[config.mk]
export PLATFORM = asap7
export DESIGN_NAME = sync_fifo_buf_flat
export DESIGN_NICKNAME = d
export VERILOG_FILES = /design/src/rtl/sync_fifo_buf_if.sv /design/src/rtl/sync_fifo_buf.sv /design/src/flat_wrapper.sv
export SDC_FILE = /design/constraint.sdc
export NUM_CORES = 1
export LEC_CHECK = 0
export BUFFER_PORTS_ARGS = -buffer_cell BUFx4_ASAP7_75t_R
export CAP_MARGIN = 20
export CORE_MARGIN = 0.5
export CORE_UTILIZATION = 30
export CORNER = BC
export CTS_CLUSTER_SIZE = 24
export DETAILED_ROUTE_END_ITERATION = 8
export SYNTH_ARGS = -nofsm -noshare
export SYNTH_HDL_FRONTEND = slang
export SYNTH_SLANG_ARGS = --single-unit
[constraint.sdc]
# times in ps, capacitances in fF
create_clock -name clock -period 250 [get_ports clock]
set_clock_uncertainty 5 [all_clocks]
set_input_delay 62.5 -clock clock [delete_from_list [all_inputs] [get_ports clock]]
set_output_delay 62.5 -clock clock [all_outputs]
set_load 2 [all_outputs]
[src/rtl/sync_fifo_buf_if.sv]
// Handshake/status bundle for sync_fifo_buf. The overflow/underflow wires exist
// only when SYNC_FIFO_ERRFLAG_EN is defined.
interface sync_fifo_buf_if #(
  parameter int li = 4,
  parameter int oi = 32
);
  logic [oi-1:0] data;
  logic          wren;
  logic          rden;
  logic [oi-1:0] q;
  logic          qvalid;
  logic          full;
  logic          empty;
  logic          almostfull;
  logic          almostempty;
  logic [li:0]   level;
`ifdef SYNC_FIFO_ERRFLAG_EN
  logic          overflow;
  logic          underflow;
`endif

  modport master (
    output data, wren, rden,
    input  q, qvalid, full, empty, almostfull, almostempty, level
`ifdef SYNC_FIFO_ERRFLAG_EN
    , input overflow, underflow
`endif
  );

  modport slave (
    input  data, wren, rden,
    output q, qvalid, full, empty, almostfull, almostempty, level
`ifdef SYNC_FIFO_ERRFLAG_EN
    , output overflow, underflow
`endif
  );
endinterface

[src/rtl/sync_fifo_buf.sv]
// Single-clock FIFO with registered read data and registered status flags.
// Optional sticky overflow/underflow flags are enabled by SYNC_FIFO_ERRFLAG_EN.
module sync_fifo_buf #(
  parameter int li   = 4,
  parameter int oi   = 32,
  parameter int afth = 2**li - 2,
  parameter int aeth = 2
) (
  input  logic            clock,
  input  logic            reset,
  sync_fifo_buf_if.slave  bus
);
  localparam logic [li:0] DEPTH = (li+1)'(2**li);

  logic [oi-1:0] mem_q [2**li];

  logic [li-1:0] wr_ptr_q, wr_ptr_d;
  logic [li-1:0] rd_ptr_q, rd_ptr_d;
  logic [li:0]   level_q, level_d;
  logic [oi-1:0] q_q, q_d;
  logic          qvalid_q, qvalid_d;
  logic          full_q, full_d;
  logic          empty_q, empty_d;
  logic          afull_q, afull_d;
  logic          aempty_q, aempty_d;
  logic          wr_acc, rd_acc;

  // When full, a simultaneous read frees the slot the write lands in; the read
  // data is taken from the old contents before the write commits.
  always_comb begin
    rd_acc   = bus.rden && !empty_q;
    wr_acc   = bus.wren && (!full_q || rd_acc);
    wr_ptr_d = wr_ptr_q;
    rd_ptr_d = rd_ptr_q;
    level_d  = level_q;
    q_d      = q_q;
    qvalid_d = rd_acc;
    if (wr_acc) wr_ptr_d = wr_ptr_q + li'(1);
    if (rd_acc) begin
      rd_ptr_d = rd_ptr_q + li'(1);
      q_d      = mem_q[rd_ptr_q];
    end
    case ({wr_acc, rd_acc})
      2'b10:   level_d = level_q + (li+1)'(1);
      2'b01:   level_d = level_q - (li+1)'(1);
      default: level_d = level_q;
    endcase
    full_d   = (level_d == DEPTH);
    empty_d  = (level_d == '0);
    afull_d  = (int'(level_d) >= afth);
    aempty_d = (int'(level_d) <= aeth);
  end

  always_ff @(posedge clock) begin
    if (reset) begin
      wr_ptr_q <= '0;
      rd_ptr_q <= '0;
      level_q  <= '0;
      q_q      <= '0;
      qvalid_q <= 1'b0;
      full_q   <= 1'b0;
      empty_q  <= 1'b1;
      afull_q  <= 1'b0;
      aempty_q <= 1'b1;
    end else begin
      wr_ptr_q <= wr_ptr_d;
      rd_ptr_q <= rd_ptr_d;
      level_q  <= level_d;
      q_q      <= q_d;
      qvalid_q <= qvalid_d;
      full_q   <= full_d;
      empty_q  <= empty_d;
      afull_q  <= afull_d;
      aempty_q <= aempty_d;
    end
  end

  // Storage array carries no reset so it maps onto RAM.
  always_ff @(posedge clock) begin
    if (wr_acc && !reset) mem_q[wr_ptr_q] <= bus.data;
  end

  assign bus.q           = q_q;
  assign bus.qvalid      = qvalid_q;
  assign bus.full        = full_q;
  assign bus.empty       = empty_q;
  assign bus.almostfull  = afull_q;
  assign bus.almostempty = aempty_q;
  assign bus.level       = level_q;

`ifdef SYNC_FIFO_ERRFLAG_EN
  logic overflow_q, overflow_d;
  logic underflow_q, underflow_d;

  always_comb begin
    overflow_d  = overflow_q  || (bus.wren && !wr_acc);
    underflow_d = underflow_q || (bus.rden && !rd_acc);
  end

  always_ff @(posedge clock) begin
    if (reset) begin
      overflow_q  <= 1'b0;
      underflow_q <= 1'b0;
    end else begin
      overflow_q  <= overflow_d;
      underflow_q <= underflow_d;
    end
  end

  assign bus.overflow  = overflow_q;
  assign bus.underflow = underflow_q;
`endif
endmodule

[src/flat_wrapper.sv]
// flat-port wrapper written by rule: the top's interface ports become plain ports
module sync_fifo_buf_flat 
#(
  parameter int li   = 4,
  parameter int oi   = 32,
  parameter int afth = 2**li - 2,
  parameter int aeth = 2
)
  (clock, reset, bus_data, bus_wren, bus_rden, bus_q, bus_qvalid, bus_full, bus_empty, bus_almostfull, bus_almostempty, bus_level);
  sync_fifo_buf_if #(.li(li), .oi(oi)) bus_i ();
  input  logic clock;
  input  logic reset;
  input wire logic [$bits(bus_i.data)-1:0] bus_data;
  input wire logic [$bits(bus_i.wren)-1:0] bus_wren;
  input wire logic [$bits(bus_i.rden)-1:0] bus_rden;
  output wire logic [$bits(bus_i.q)-1:0] bus_q;
  output wire logic [$bits(bus_i.qvalid)-1:0] bus_qvalid;
  output wire logic [$bits(bus_i.full)-1:0] bus_full;
  output wire logic [$bits(bus_i.empty)-1:0] bus_empty;
  output wire logic [$bits(bus_i.almostfull)-1:0] bus_almostfull;
  output wire logic [$bits(bus_i.almostempty)-1:0] bus_almostempty;
  output wire logic [$bits(bus_i.level)-1:0] bus_level;
  assign bus_i.data = bus_data;
  assign bus_i.wren = bus_wren;
  assign bus_i.rden = bus_rden;
  assign bus_q = bus_i.q;
  assign bus_qvalid = bus_i.qvalid;
  assign bus_full = bus_i.full;
  assign bus_empty = bus_i.empty;
  assign bus_almostfull = bus_i.almostfull;
  assign bus_almostempty = bus_i.almostempty;
  assign bus_level = bus_i.level;
  sync_fifo_buf #(.li(li), .oi(oi), .afth(afth), .aeth(aeth)) u_core (.clock(clock), .reset(reset), .bus(bus_i));
endmodule
Word-level counts from Yosys, hierarchy flattened
Memories as Yosys holds them, arrays and structs flattened. A register that Yosys moved wholly into a read port is not among the register bits.
Cells that the tools add are included.
Word-level totals
  RAM bits: 512
  memories kept: 1
  input bits: 36
  output and inout port bits: 42
  bits in registers: 18
Operators by class
  add/subtract/negate cells: 4
  equality and inequality tests: 3
  muxes and demuxes: 3
  magnitude comparators: 2
  reductions and logical operators: 8
Memories
  u_core.mem_q: words 16, width 32, read ports 1, clocked after Yosys merged registers in 1, wr ports 1, RTL line sync_fifo_buf.sv:15  | logic [oi-1:0] mem_q [2**li];
Operators with widths (number)
  5-bit one-hot mux with 2 select lines: 1
  4-bit by 1-bit adder with 4-bit output, second input constant: 2
  5-bit by 1-bit adder with 5-bit output, second input constant: 1
  5-bit equality test, second input constant: 1
  5-bit by 4-bit >= comparator with 1-bit output, second input constant: 1
  5-bit by 2-bit <= comparator with 1-bit output, second input constant: 1
  5-bit logical NOT: 1
  5-bit by 1-bit subtractor with 5-bit output, second input constant: 1
  1-bit logical AND: 3
  1-bit logical NOT: 3
  2-bit by 1-bit equality test with 1-bit output, second input constant: 1
  2-bit equality test, second input constant: 1
  1-bit two-way mux: 2
  1-bit logical OR: 1

Logic depth before layout (Yosys ltp)
Gate-level depths: netlist of the first run.
  word-level depth: 7
  gate-level depth with buffers: 10
  gate-level depth less buffers: 9

Worst setup path before layout of the first run
No wires, ideal clock.
  path kind: input port to flip-flop
  from: input bus_wren
  to: register u_core.full_q (netlist: u_core.bus.full)
  setup slack: -31.5 ps
  data arrival time: 261.2 ps
  stages on the path: 10
  data required time: 229.7 ps
  library setup time: 15.3 ps
  path through: BUFx2 > INVx1 > AND2x2 > FAx1 > INVx1 > OR5x1 > AND3x1 > OR3x1 > INVx2 > AND3x1
Between the ends
  longest elaborated chain between the ends: 4
  elaborated cells between the ends (all ways): 5
RTL lines
  start, declared: RTL line flat_wrapper.sv:14  | input wire logic [$bits(bus_i.wren)-1:0] bus_wren;
  1-bit logical AND *: RTL line sync_fifo_buf.sv:32  | wr_acc = bus.wren && (!full_q || rd_acc);
  2-bit by 1-bit equality test with 1-bit output or 2-bit equality test (tied branches): RTL line sync_fifo_buf.sv:43  | case ({wr_acc, rd_acc})
  5-bit one-hot mux with 2 select lines *: RTL line sync_fifo_buf.sv:43
  5-bit equality test *: RTL line sync_fifo_buf.sv:48  | full_d = (level_d == DEPTH);
  end signal, assigned: RTL line sync_fifo_buf.sv:71  | full_q <= full_d;
  end, declared: RTL line sync_fifo_buf.sv:22  | logic full_q, full_d;
Every way passes the cells marked *; elsewhere a longest branch is shown, timed or not.
A chain may end at the register's enable or synchronous reset.

Final worst setup path of the first run
  from: register u_core.empty_q (netlist: u_core.bus.empty)
  to: memory u_core.mem_q[0][21]
Between the ends
  longest elaborated chain between the ends: 7
RTL lines
  start, declared: RTL line sync_fifo_buf.sv:23  | logic empty_q, empty_d;
  start signal, assigned: RTL line sync_fifo_buf.sv:72  | empty_q <= empty_d;
  1-bit logical NOT: RTL line sync_fifo_buf.sv:31  | rd_acc = bus.rden && !empty_q;
  1-bit logical AND: RTL line sync_fifo_buf.sv:31
  1-bit logical OR: RTL line sync_fifo_buf.sv:32
  1-bit logical AND: RTL line sync_fifo_buf.sv:32
  1-bit logical AND: RTL line sync_fifo_buf.sv:80  | if (wr_acc && !reset) mem_q[wr_ptr_q] <= bus.data;
  1-bit two-way mux: RTL line sync_fifo_buf.sv:80
  1-bit two-way mux (implied by the code): RTL line sync_fifo_buf.sv:80
  end, declared: RTL line sync_fifo_buf.sv:15
Every way passes these cells.

==> results.json, run 1 <==
{
  "status": "completed",
  "fin_area_sq_um": 395.0,
  "nFillCells": 5602,
  "worstMarginPinSlew_ps": 106.1,
  "crit_chain": "BUFx3, AO21x2, AND5x1, AND3x2, BUFx6f, NOR2x1, AO21x1",
  "ios": 78,
  "r2r_slack_ps": 12,
  "period_share_pct": 95.36,
  "grt_max_degree": 72,
  "cts_inserted_buffers": 30,
  "synth.net_count": 2922,
  "clock-sinks": 562,
  "period_minus_slack_ps": 238.4,
  "final_max_slew_viol_count": 0,
  "place_area_sq_um": 381.3,
  "ys_ff_latch": 562,
  "antenna-diode-count": 0,
  "yosys.area.top_type": "DFFHQNx1",
  "htreeDepth": 1,
  "min_from": "bus_data[19]",
  "route.detailed.drc": 0,
  "synth.distinct_cells": 35,
  "fin_util_pct": 32.06,
  "vias_per_cell": 7.299,
  "io_buffers": 77,
  "synth_area_leaders": "DFFHQNx1, AO21x1, NOR2x1",
  "dieArea_sq_mm": 0.001308,
  "wirelength_mm": 7.866,
  "cp-start-kind": "flop",
  "worstSetupPathType": "flop to flop",
  "grt_pass1_wl_mm": 11.85,
  "first_global_vias": 20770,
  "hold_path.class": "input pin to flop",
  "clockBufferDepth": 3,
  "slowest_delay_ps": 39,
  "crit_fanout": 25,
  "cp.arrival_ps": 305,
  "topRoutingLayerUsed": "M5",
  "post-cts-setup-buffers": 0,
  "drt_iter0_drc": 605,
  "finalHoldViolCount": 0,
  "track_usage_pct": 7.091,
  "setup_viol": 0,
  "dp_hpwl_mm": 5.158,
  "m4WireLength_microns": 444,
  "dr.pass1.iters": 4,
  "vias": 23640,
  "reg2reg_depth": 7,
  "synthFlopType": "DFFHQNx1",
  "hold_ws_ps": 5.936,
  "async_flop_share_pct": 0,
  "regToRegEndpoint": "u_core.mem_q[0][21]$_DFFE_PP_",
  "ant_nets": 0,
  "relSlewSlack_pct": 66.85,
  "setup_tns_ps": 0,
  "peakVddDrop_mv": 7.387,
  "yosysSeqAreaShare_pct": 44.19,
  "max_cap_viol_count": 0,
  "min_path_cells": 2,
  "layout.nets": 2930,
  "die_h_microns": 36.16,
  "worstHoldEndpoint": "u_core.mem_q[15][19]$_DFFE_PP_",
  "place.gp.congestion": 0.5400,
  "grt.overflow.total": 0,
  "cts_root_buffer": "BUFx8",
  "fmax_mhz": 4195,
  "core_area_sq_mm": 0.001232,
  "die_x_microns": 36.16,
  "leakage_nw": 263.8,
  "timing.rr.start": "u_core.bus.empty$_SDFF_PP1_",
  "m2Wirelength_mm": 3.411,
  "power_density_mw_per_mm2": 22380,
  "dr_wl_m3_mm": 3.859,
  "clock_latency_ps": 80,
  "num_rows": 130,
  "cp_slowest_cell": "DFFHQNx1",
  "yosysTopAreaCellShare_pct": 44.19,
  "ys_warn_count": 1,
  "worstPathRequired_ps": 317,
  "grt_setup_unrepaired": "no",
  "cts_tree": "built",
  "synth_area_sq_um": 370.9,
  "drt-wirelength-per-cell_microns": 2.429,
  "initial_utilization_pct": 30.10,
  "clk_pin_slew_ps": 17,
  "syn_inst": 2885,
  "layout-drive-gt1-share_pct": 25.61,
  "worst_setup_path_end_kind": "flop",
  "synth.avg_cell_area_sq_um": 0.1286,
  "area_growth_pct": 6.506
}
worst max path at each step:
| stage | start | end | slack [ps] | cells after the start |
|---|---|---|---|---|
| 6_report | u_core.bus.empty$_SDFF_PP1_ | u_core.mem_q[0][21]$_DFFE_PP_ | 12 | 7 |
| 5_1_grt | u_core.rd_ptr_q[1]$_SDFFE_PP0P_ | u_core.bus.q[31]$_SDFFE_PP0P_ | 2 | 5 |
| 4_1_cts | u_core.bus.level[1]$_SDFF_PP0_ | bus_level[1] | 5 | 3 |
| 3_5_place_dp | bus_rden | u_core.bus.full$_SDFF_PP0_ | -31 | 10 |
| 3_3_place_gp | bus_rden | u_core.bus.full$_SDFF_PP0_ | -32 | 10 |
| 2_1_floorplan | bus_wren | u_core.bus.full$_SDFF_PP0_ | -8 | 10 |
per-stage QoR:
| step | power (mW) | std cells | setup WS, ps |
|---|---|---|---|
| after global routing | 9.081 | 3239 | 1.536 |
| final | 8.842 | 3239 | 11.60 |
| after CTS | 8.893 | 3239 | 4.833 |
| after global placement | 6.297 | 3183 | -31.81 |
| after floorplan | 6.054 | 2885 | -7.884 |
| after detailed placement | 6.303 | 3183 | -30.79 |
power by group:
| part | switching, mW | total, mW | internal (mW) |
|---|---|---|---|
| sequential | 0.315 | 4.41 | 4.09 |
| clock | 1.23 | 2.66 | 1.43 |
| combinational | 0.721 | 1.78 | 1.06 |
layer usage:
metal / vias to the layer above / track usage (%)
M1: 9571 / -
M2: 13120 / 17.52
M3: 829 / 14.66
M4: 119 / 1.024
M5: 0 / 1.086
M6: 0 / 0
M7: - / 0
cell usage in the layout (no fill, tap or decap), types with 13 or more instances in the layout:
master,n
AO21x2,28
BUFx16f,28
DFFHQNx1,560
BUFx4,76
OA33x2,64
BUFx6f,71
AO21x1,486
AND2x2,13
BUFx3,81
OA211x2,290
OA21x2,33
NOR2x1,487
INVx1,304
NAND2x1,299
Yosys cell counts (all sizes together) (2+ instances only):
| cell type | instances |
|---|---|
| DFFHQN | 562 |
| AO21 | 514 |
| NOR2 | 487 |
| INV | 310 |
| NAND2 | 299 |
| OA211 | 290 |
| BUF | 259 |
| OA33 | 64 |
| OA21 | 33 |
| AND3 | 16 |
| AND2 | 14 |
| OR2 | 6 |
| AND4 | 5 |
| AND5 | 5 |
| OR3 | 4 |
| OR5 | 3 |
| OAI21 | 2 |
| OR4 | 2 |
| XOR2 | 2 |
cell families after synthesis:
kind of cell,synth area share (%)
AOI/OAI and AO/OA,25.03
DFF,44.19
xor gates and xnor gates,0.1297
adders and majority gates,0.05504
and+or+nand+nor,20.06
buffers and inverters,10.54
final cells by class:
class                           instances  area [sq um]  share of cell area, %
Clock buffer                           47         12.50                  3.163
Clock inverter                          5        0.7582                 0.1919
Inverter                              310         13.71                  3.470
Multi-Input combinational cell       1754         168.1                  42.57
Sequential cell                       562         163.9                  41.50
Tap cell                              326         9.506                  2.407
Timing Repair Buffer                  235         26.48                  6.703
critical path: cells and delay by family, from the launching register on:
family | cells | cell delay [ps]
AOI/OAI and AO/OA | 2 | 41
buffers and inverters | 2 | 36
DFF | 1 | 39
and+or+nand+nor | 3 | 82
sequential cells by signal, summed over array words and instances (netlist names), 4 cells and up:
signal and count:
u_core.bus.q 32, u_core.mem_q 512, u_core.wr_ptr_q 4, u_core.rd_ptr_q 4
u_core.bus.level 5
what timing repair did:
item	in CTS	in global routing
hold buffers	4	0
pin swaps	0	2
setup endpoints to repair	2	4
resized for setup	4	1
endpoints found under the hold margin	5	0
Note: power is estimated with default switching activity, not from simulation.
==> run 2, diff against run 1 <==
--- a/config.mk
+++ b/config.mk
@@ -12,6 +12,8 @@
 export CORNER = BC
 export CTS_CLUSTER_SIZE = 24
 export DETAILED_ROUTE_END_ITERATION = 8
+export RECOVER_POWER = 50
+export SKIP_CTS_REPAIR_TIMING = 1
 export SYNTH_ARGS = -nofsm -noshare
 export SYNTH_HDL_FRONTEND = slang
 export SYNTH_SLANG_ARGS = --single-unit
==> run 2 against run 1 <==
  * Global-route usage about the same
  * First-iteration DRC count is 1.8% higher
  * Die area stayed put
  * Critical endpoint is now u_core.bus.full$_SDFF_PP0_
  * Largest power group unchanged
==> results.json, run 2 (synthesis results as in run 1) <==
{
  "status": "completed",
  "cts_root_buffer": "BUFx8",
  "reg2reg_depth": 9,
  "drt_iter0_drc": 616,
  "relSlewSlack_pct": 56.39,
  "vias_per_cell": 7.351,
  "wirelength_mm": 7.878,
  "crit_fanout": 4,
  "num_rows": 130,
  "clock_latency_ps": 80,
  "cp_slowest_cell": "DFFHQNx1",
  "largest_register": "u_core.mem_q",
  "htreeDepth": 1,
  "grt_setup_unrepaired": "no",
  "clock-sinks": 562,
  "vias": 23780,
  "area_growth_pct": 5.834,
  "r2r_slack_ps": 9,
  "clk_pin_slew_ps": 15,
  "cp.arrival_ps": 310,
  "grt.overflow.total": 0,
  "path_delay_family": "simple AND/OR/NAND/NOR gates",
  "period_share_pct": 96.29,
  "combPwrFrac_pct": 20.1,
  "cts_tree": "built",
  "track_usage_pct": 7.090,
  "p_int_mw": 6.573,
  "layout_common_cells": "DFFHQNx1, NOR2x1, AO21x1",
  "final_max_slew_viol_count": 0,
  "layout-drive-gt1-share_pct": 25.34,
  "peakVddDrop_mv": 7.369,
  "layout_commonest_cell": "DFFHQNx1",
  "timing.rr.start": "u_core.bus.empty$_SDFF_PP1_",
  "worst_setup_path_end_kind": "flop",
  "cts_inserted_buffers": 30,
  "dr_wl_m3_mm": 3.857,
  "die_h_microns": 36.16,
  "setup_viol": 0,
  "slowest_delay_ps": 37,
  "dr.pass1.iters": 4,
  "worstHoldEndpoint": "u_core.mem_q[12][15]$_DFFE_PP_",
  "period_minus_slack_ps": 240.7,
  "fin_util_pct": 31.86,
  "swShare_pct": 25.62,
  "min_path_cells": 2,
  "grt_max_degree": 72,
  "cp-start-kind": "flop",
  "crit_chain": "AND2x2, AND2x2, FAx1, INVx1, OR5x1, AND3x1, OR3x1, INVx2, AND3x1",
  "max_cap_viol_count": 0,
  "antenna-diode-count": 0,
  "initial_utilization_pct": 30.10,
  "largest_reg_flops": 512,
  "leakage_nw": 259.5,
  "place.gp.congestion": 0.5400,
  "route.detailed.drc": 0,
  "clockPowerShare_pct": 30.1,
  "min_from": "bus_data[15]",
  "place_area_sq_um": 381.3,
  "worstPathRequired_ps": 319,
  "worstMarginPinSlew_ps": 139.6,
  "die_x_microns": 36.16,
  "drt-wirelength-per-cell_microns": 2.435,
  "ant_nets": 0,
  "p_sw_mw": 2.265,
  "path_buf_inv": 2,
  "first_global_vias": 20750,
  "regToRegEndpoint": "u_core.bus.full$_SDFF_PP0_",
  "fin_area_sq_um": 392.5,
  "power_density_mw_per_mm2": 22520,
  "hold_path.class": "input pin to flop",
  "layout.nets": 2926,
  "m2Wirelength_mm": 3.423,
  "ios": 78,
  "io_buffers": 77,
  "grt_pass1_wl_mm": 11.85,
  "finalHoldViolCount": 0,
  "fmax_mhz": 4154,
  "core_area_sq_mm": 0.001232,
  "dp_hpwl_mm": 5.158,
  "worstSetupPathType": "flop to flop",
  "dieArea_sq_mm": 0.001308,
  "m4WireLength_microns": 442,
  "clockBufferDepth": 3,
  "pwr-share-seq_pct": 49.8
}
-- run 2: cell count changes in the layout (fill, tap and decap cells not counted), sizes merged --
cell	before	now
BUF	282	278
-- run 2: worst register-to-register path: cells and delay by family, from the launching register on --
family                     cells  stage delay [ps]
adders and majority gates      1               28
DFF                            1               37
and+or+nand+nor                6              139
buffers and inverters          2               26
-- run 2: final cells by class --
type / instances / area [sq um]
multi-input cells: 1754 / 167.8
flip-flops and latches: 562 / 163.9
fillers: 5632 / 839.5
well taps: 326 / 9.506
repair buffers: 231 / 24.28
inverters: 310 / 13.71
clock buffers: 47 / 12.50
clock inverters: 5 / 0.7582
-- run 2: power by group through the flow --
stage	clock network (mW)	logic, mW	registers, mW
6_report	2.66	1.78	4.41
5_1_grt	2.78	1.87	4.42
4_1_cts	2.69	1.79	4.41
3_5_place_dp	0	1.78	4.52
3_3_place_gp	0	1.77	4.53
2_1_floorplan	0	1.56	4.50
-- run 2: worst max path at each step --
stage | startpoint | end | slack, ps | cells after the start
global placement | bus_rden | u_core.bus.full$_SDFF_PP0_ | -32 | 10
CTS | u_core.bus.level[1]$_SDFF_PP0_ | bus_level[1] | -6 | 3
global route | u_core.bus.empty$_SDFF_PP1_ | u_core.mem_q[7][28]$_DFFE_PP_ | 1 | 7
finish | u_core.bus.empty$_SDFF_PP1_ | u_core.bus.full$_SDFF_PP0_ | 9 | 9
detailed placement | bus_rden | u_core.bus.full$_SDFF_PP0_ | -31 | 10
floorplan | bus_wren | u_core.bus.full$_SDFF_PP0_ | -8 | 10
-- run 2: per-stage QoR --
stage / hold WS [ps] / instances / setup TNS [ps] / power (mW) / worst slack [ps]
floorplan: 38.37 / 2885 / -7.884 / 6.054 / -7.884
CTS: -0.2342 / 3235 / -8.911 / 8.889 / -6.464
global route: 0.3715 / 3235 / 0 / 9.076 / 1.052
detailed placement: 39.76 / 3183 / -6215 / 6.303 / -30.79
finish: 6.235 / 3235 / 0 / 8.838 / 9.264
global placement: 39.66 / 3183 / -5486 / 6.297 / -31.81
-- run 2: routing by layer --
metal	vias to the layer above	global-route usage, %	part of all wire (%)
M4	130	1.027	5.6
M6	0	0	0
M2	13270	17.53	43
M7	-	0	0
M5	0	1.113	2.0
M1	9563	-	-
M3	818	14.62	49
==> run 3, diff against run 2 <==
--- a/config.mk
+++ b/config.mk
@@ -12,6 +12,7 @@
 export CORNER = BC
 export CTS_CLUSTER_SIZE = 24
 export DETAILED_ROUTE_END_ITERATION = 8
+export PLACE_DENSITY = 0.56
 export RECOVER_POWER = 50
 export SKIP_CTS_REPAIR_TIMING = 1
 export SYNTH_ARGS = -nofsm -noshare
==> run 3 against run 2 <==
  * Global-route usage increased by 0.11 points
  * Sequential power about the same
  * Sequential share of layout area up 0.053 points
  * Combinational power barely moved
  * Critical endpoint is now u_core.bus.q[26]$_SDFFE_PP0P_
  * Highest routed layer unchanged
==> results.json, run 3 (synthesis results as in run 1) <==
{
  "status": "completed",
  "first_global_vias": 20810,
  "critPathMostFrequentCell": "OA211x2",
  "max_cap_viol_count": 0,
  "power_density_mw_per_mm2": 22420,
  "cp_slowest_cell": "DFFHQNx3",
  "seq_area_sq_um": 163.9,
  "r2r_slack_ps": 5,
  "combPwrFrac_pct": 20.4,
  "peakVddDrop_mv": 7.403,
  "fin_util_pct": 31.82,
  "cp-start-kind": "flop",
  "dr.pass1.iters": 7,
  "setup_viol": 0,
  "largest_register": "u_core.mem_q",
  "clock_latency_ps": 82,
  "grt_max_degree": 62,
  "wirelength_mm": 8.021,
  "vias": 23670,
  "initial_utilization_pct": 30.10,
  "grt_pass1_wl_mm": 11.94,
  "relSlewSlack_pct": 60.10,
  "timing.rr.start": "u_core.rd_ptr_q[1]$_SDFFE_PP0P_",
  "finalHoldViolCount": 0,
  "layout.nets": 2921,
  "route.detailed.drc": 0,
  "dieArea_sq_mm": 0.001308,
  "die_h_microns": 36.16,
  "regToRegEndpoint": "u_core.bus.q[26]$_SDFFE_PP0P_",
  "dp_hpwl_mm": 5.203,
  "pwr-share-seq_pct": 50.1,
  "track_usage_pct": 7.196,
  "clockBufferDepth": 3,
  "cts_inserted_buffers": 29,
  "ios": 78,
  "worstPathRequired_ps": 319,
  "ant_nets": 0,
  "fmax_mhz": 4076,
  "layout_common_cells": "DFFHQNx1, NOR2x1, AO21x1",
  "place.gp.congestion": 0.5378,
  "path_buf_inv": 1,
  "largest_reg_flops": 512,
  "clock-sinks": 562,
  "worst_setup_path_end_kind": "flop",
  "period_minus_slack_ps": 245.3,
  "critPathLaunch": "u_core.rd_ptr_q[1]$_SDFFE_PP0P_",
  "final_max_slew_viol_count": 0,
  "post-place-ws_ps": -20.83,
  "period_share_pct": 98.13,
  "io_buffers": 77,
  "crit_chain": "BUFx24, OA211x2, OA33x2, AO21x1, OA211x2",
  "setup_tns_ps": 0,
  "clk_pin_slew_ps": 19,
  "swShare_pct": 25.66,
  "grt_setup_unrepaired": "yes",
  "leakage_nw": 259.8,
  "cts_tree": "built",
  "reg2reg_depth": 5,
  "cts_root_buffer": "BUFx8",
  "layout_commonest_cell": "DFFHQNx1",
  "drt-wirelength-per-cell_microns": 2.483,
  "grt.overflow.total": 0,
  "clockPowerShare_pct": 29.5,
  "drt_iter0_drc": 629,
  "htreeDepth": 1,
  "crit_fanout": 61,
  "crit_cells": 5,
  "path_delay_family": "compound AO/OA/AOI/OAI gates",
  "p_int_mw": 6.535,
  "nFillCells": 5654,
  "vias_per_cell": 7.327,
  "layout-drive-gt1-share_pct": 25.09,
  "crit_path_end": "u_core.bus.q[26]$_SDFFE_PP0P_",
  "slowest_delay_ps": 59,
  "cp.arrival_ps": 314,
  "hold_path.class": "input pin to flop",
  "num_rows": 130,
  "p_sw_mw": 2.256,
  "worstMarginPinSlew_ps": 127.7,
  "antenna-diode-count": 0,
  "setup_slack_ps": 4.677,
  "multi_input_area_sq_um": 167.8,
  "core_area_sq_mm": 0.001232,
  "worstSetupPathType": "flop to flop",
  "area_growth_pct": 5.700,
  "die_x_microns": 36.16
}
## run 3: metal layers
metal	wire [microns]	global-route usage, %	vias up
M5	129	0.9978	0
M4	388	0.8719	120
M7	0	0	-
M6	0	0	0
M2	3591	17.99	13240
M3	3911	14.92	761
M1	-	-	9554
## run 3: how the worst min path moves through the flow
stage / slack [ps] / from / end / cells past startpoint
floorplan: 38 / u_core.mem_q[11][15]$_DFFE_PP_ / u_core.mem_q[11][15]$_DFFE_PP_ / 2
global placement: 40 / u_core.mem_q[11][15]$_DFFE_PP_ / u_core.mem_q[11][15]$_DFFE_PP_ / 2
detailed placement: 40 / u_core.mem_q[11][2]$_DFFE_PP_ / u_core.mem_q[11][2]$_DFFE_PP_ / 2
CTS: -0.2 / bus_data[18] / u_core.mem_q[2][18]$_DFFE_PP_ / 2
global route: 0.5 / bus_data[18] / u_core.mem_q[2][18]$_DFFE_PP_ / 2
finish: 4 / bus_data[30] / u_core.mem_q[3][30]$_DFFE_PP_ / 2
## run 3: through the flow
stage               std cells  area, sq um  power [mW]  hold WS (ps)
global route             3231        392.0       9.033        0.4801
finish                   3231        392.0       8.791         4.404
CTS                      3229        393.7       8.849       -0.2353
global placement         3177        381.1       6.318         39.60
floorplan                2885        371.2       6.054         38.37
detailed placement       3177        381.1       6.319         39.75
## run 3: final cells by class
cell class / instances / area share (%)
multi-input cells: 1754 / 42.82
flip-flops and latches: 562 / 41.82
repair buffers: 227 / 6.226
inverters: 310 / 3.500
clock buffers: 46 / 3.087
well taps: 326 / 2.425
clock inverters: 6 / 0.1302
## run 3: power by group through the flow
stage                     combinational, mW  clock, mW  sequential, mW
after floorplan                        1.56          0            4.50
after global placement                 1.79          0            4.53
after detailed placement               1.79          0            4.52
after CTS                              1.80       2.64            4.41
after global routing                   1.89       2.72            4.42
final                                  1.80       2.59            4.40
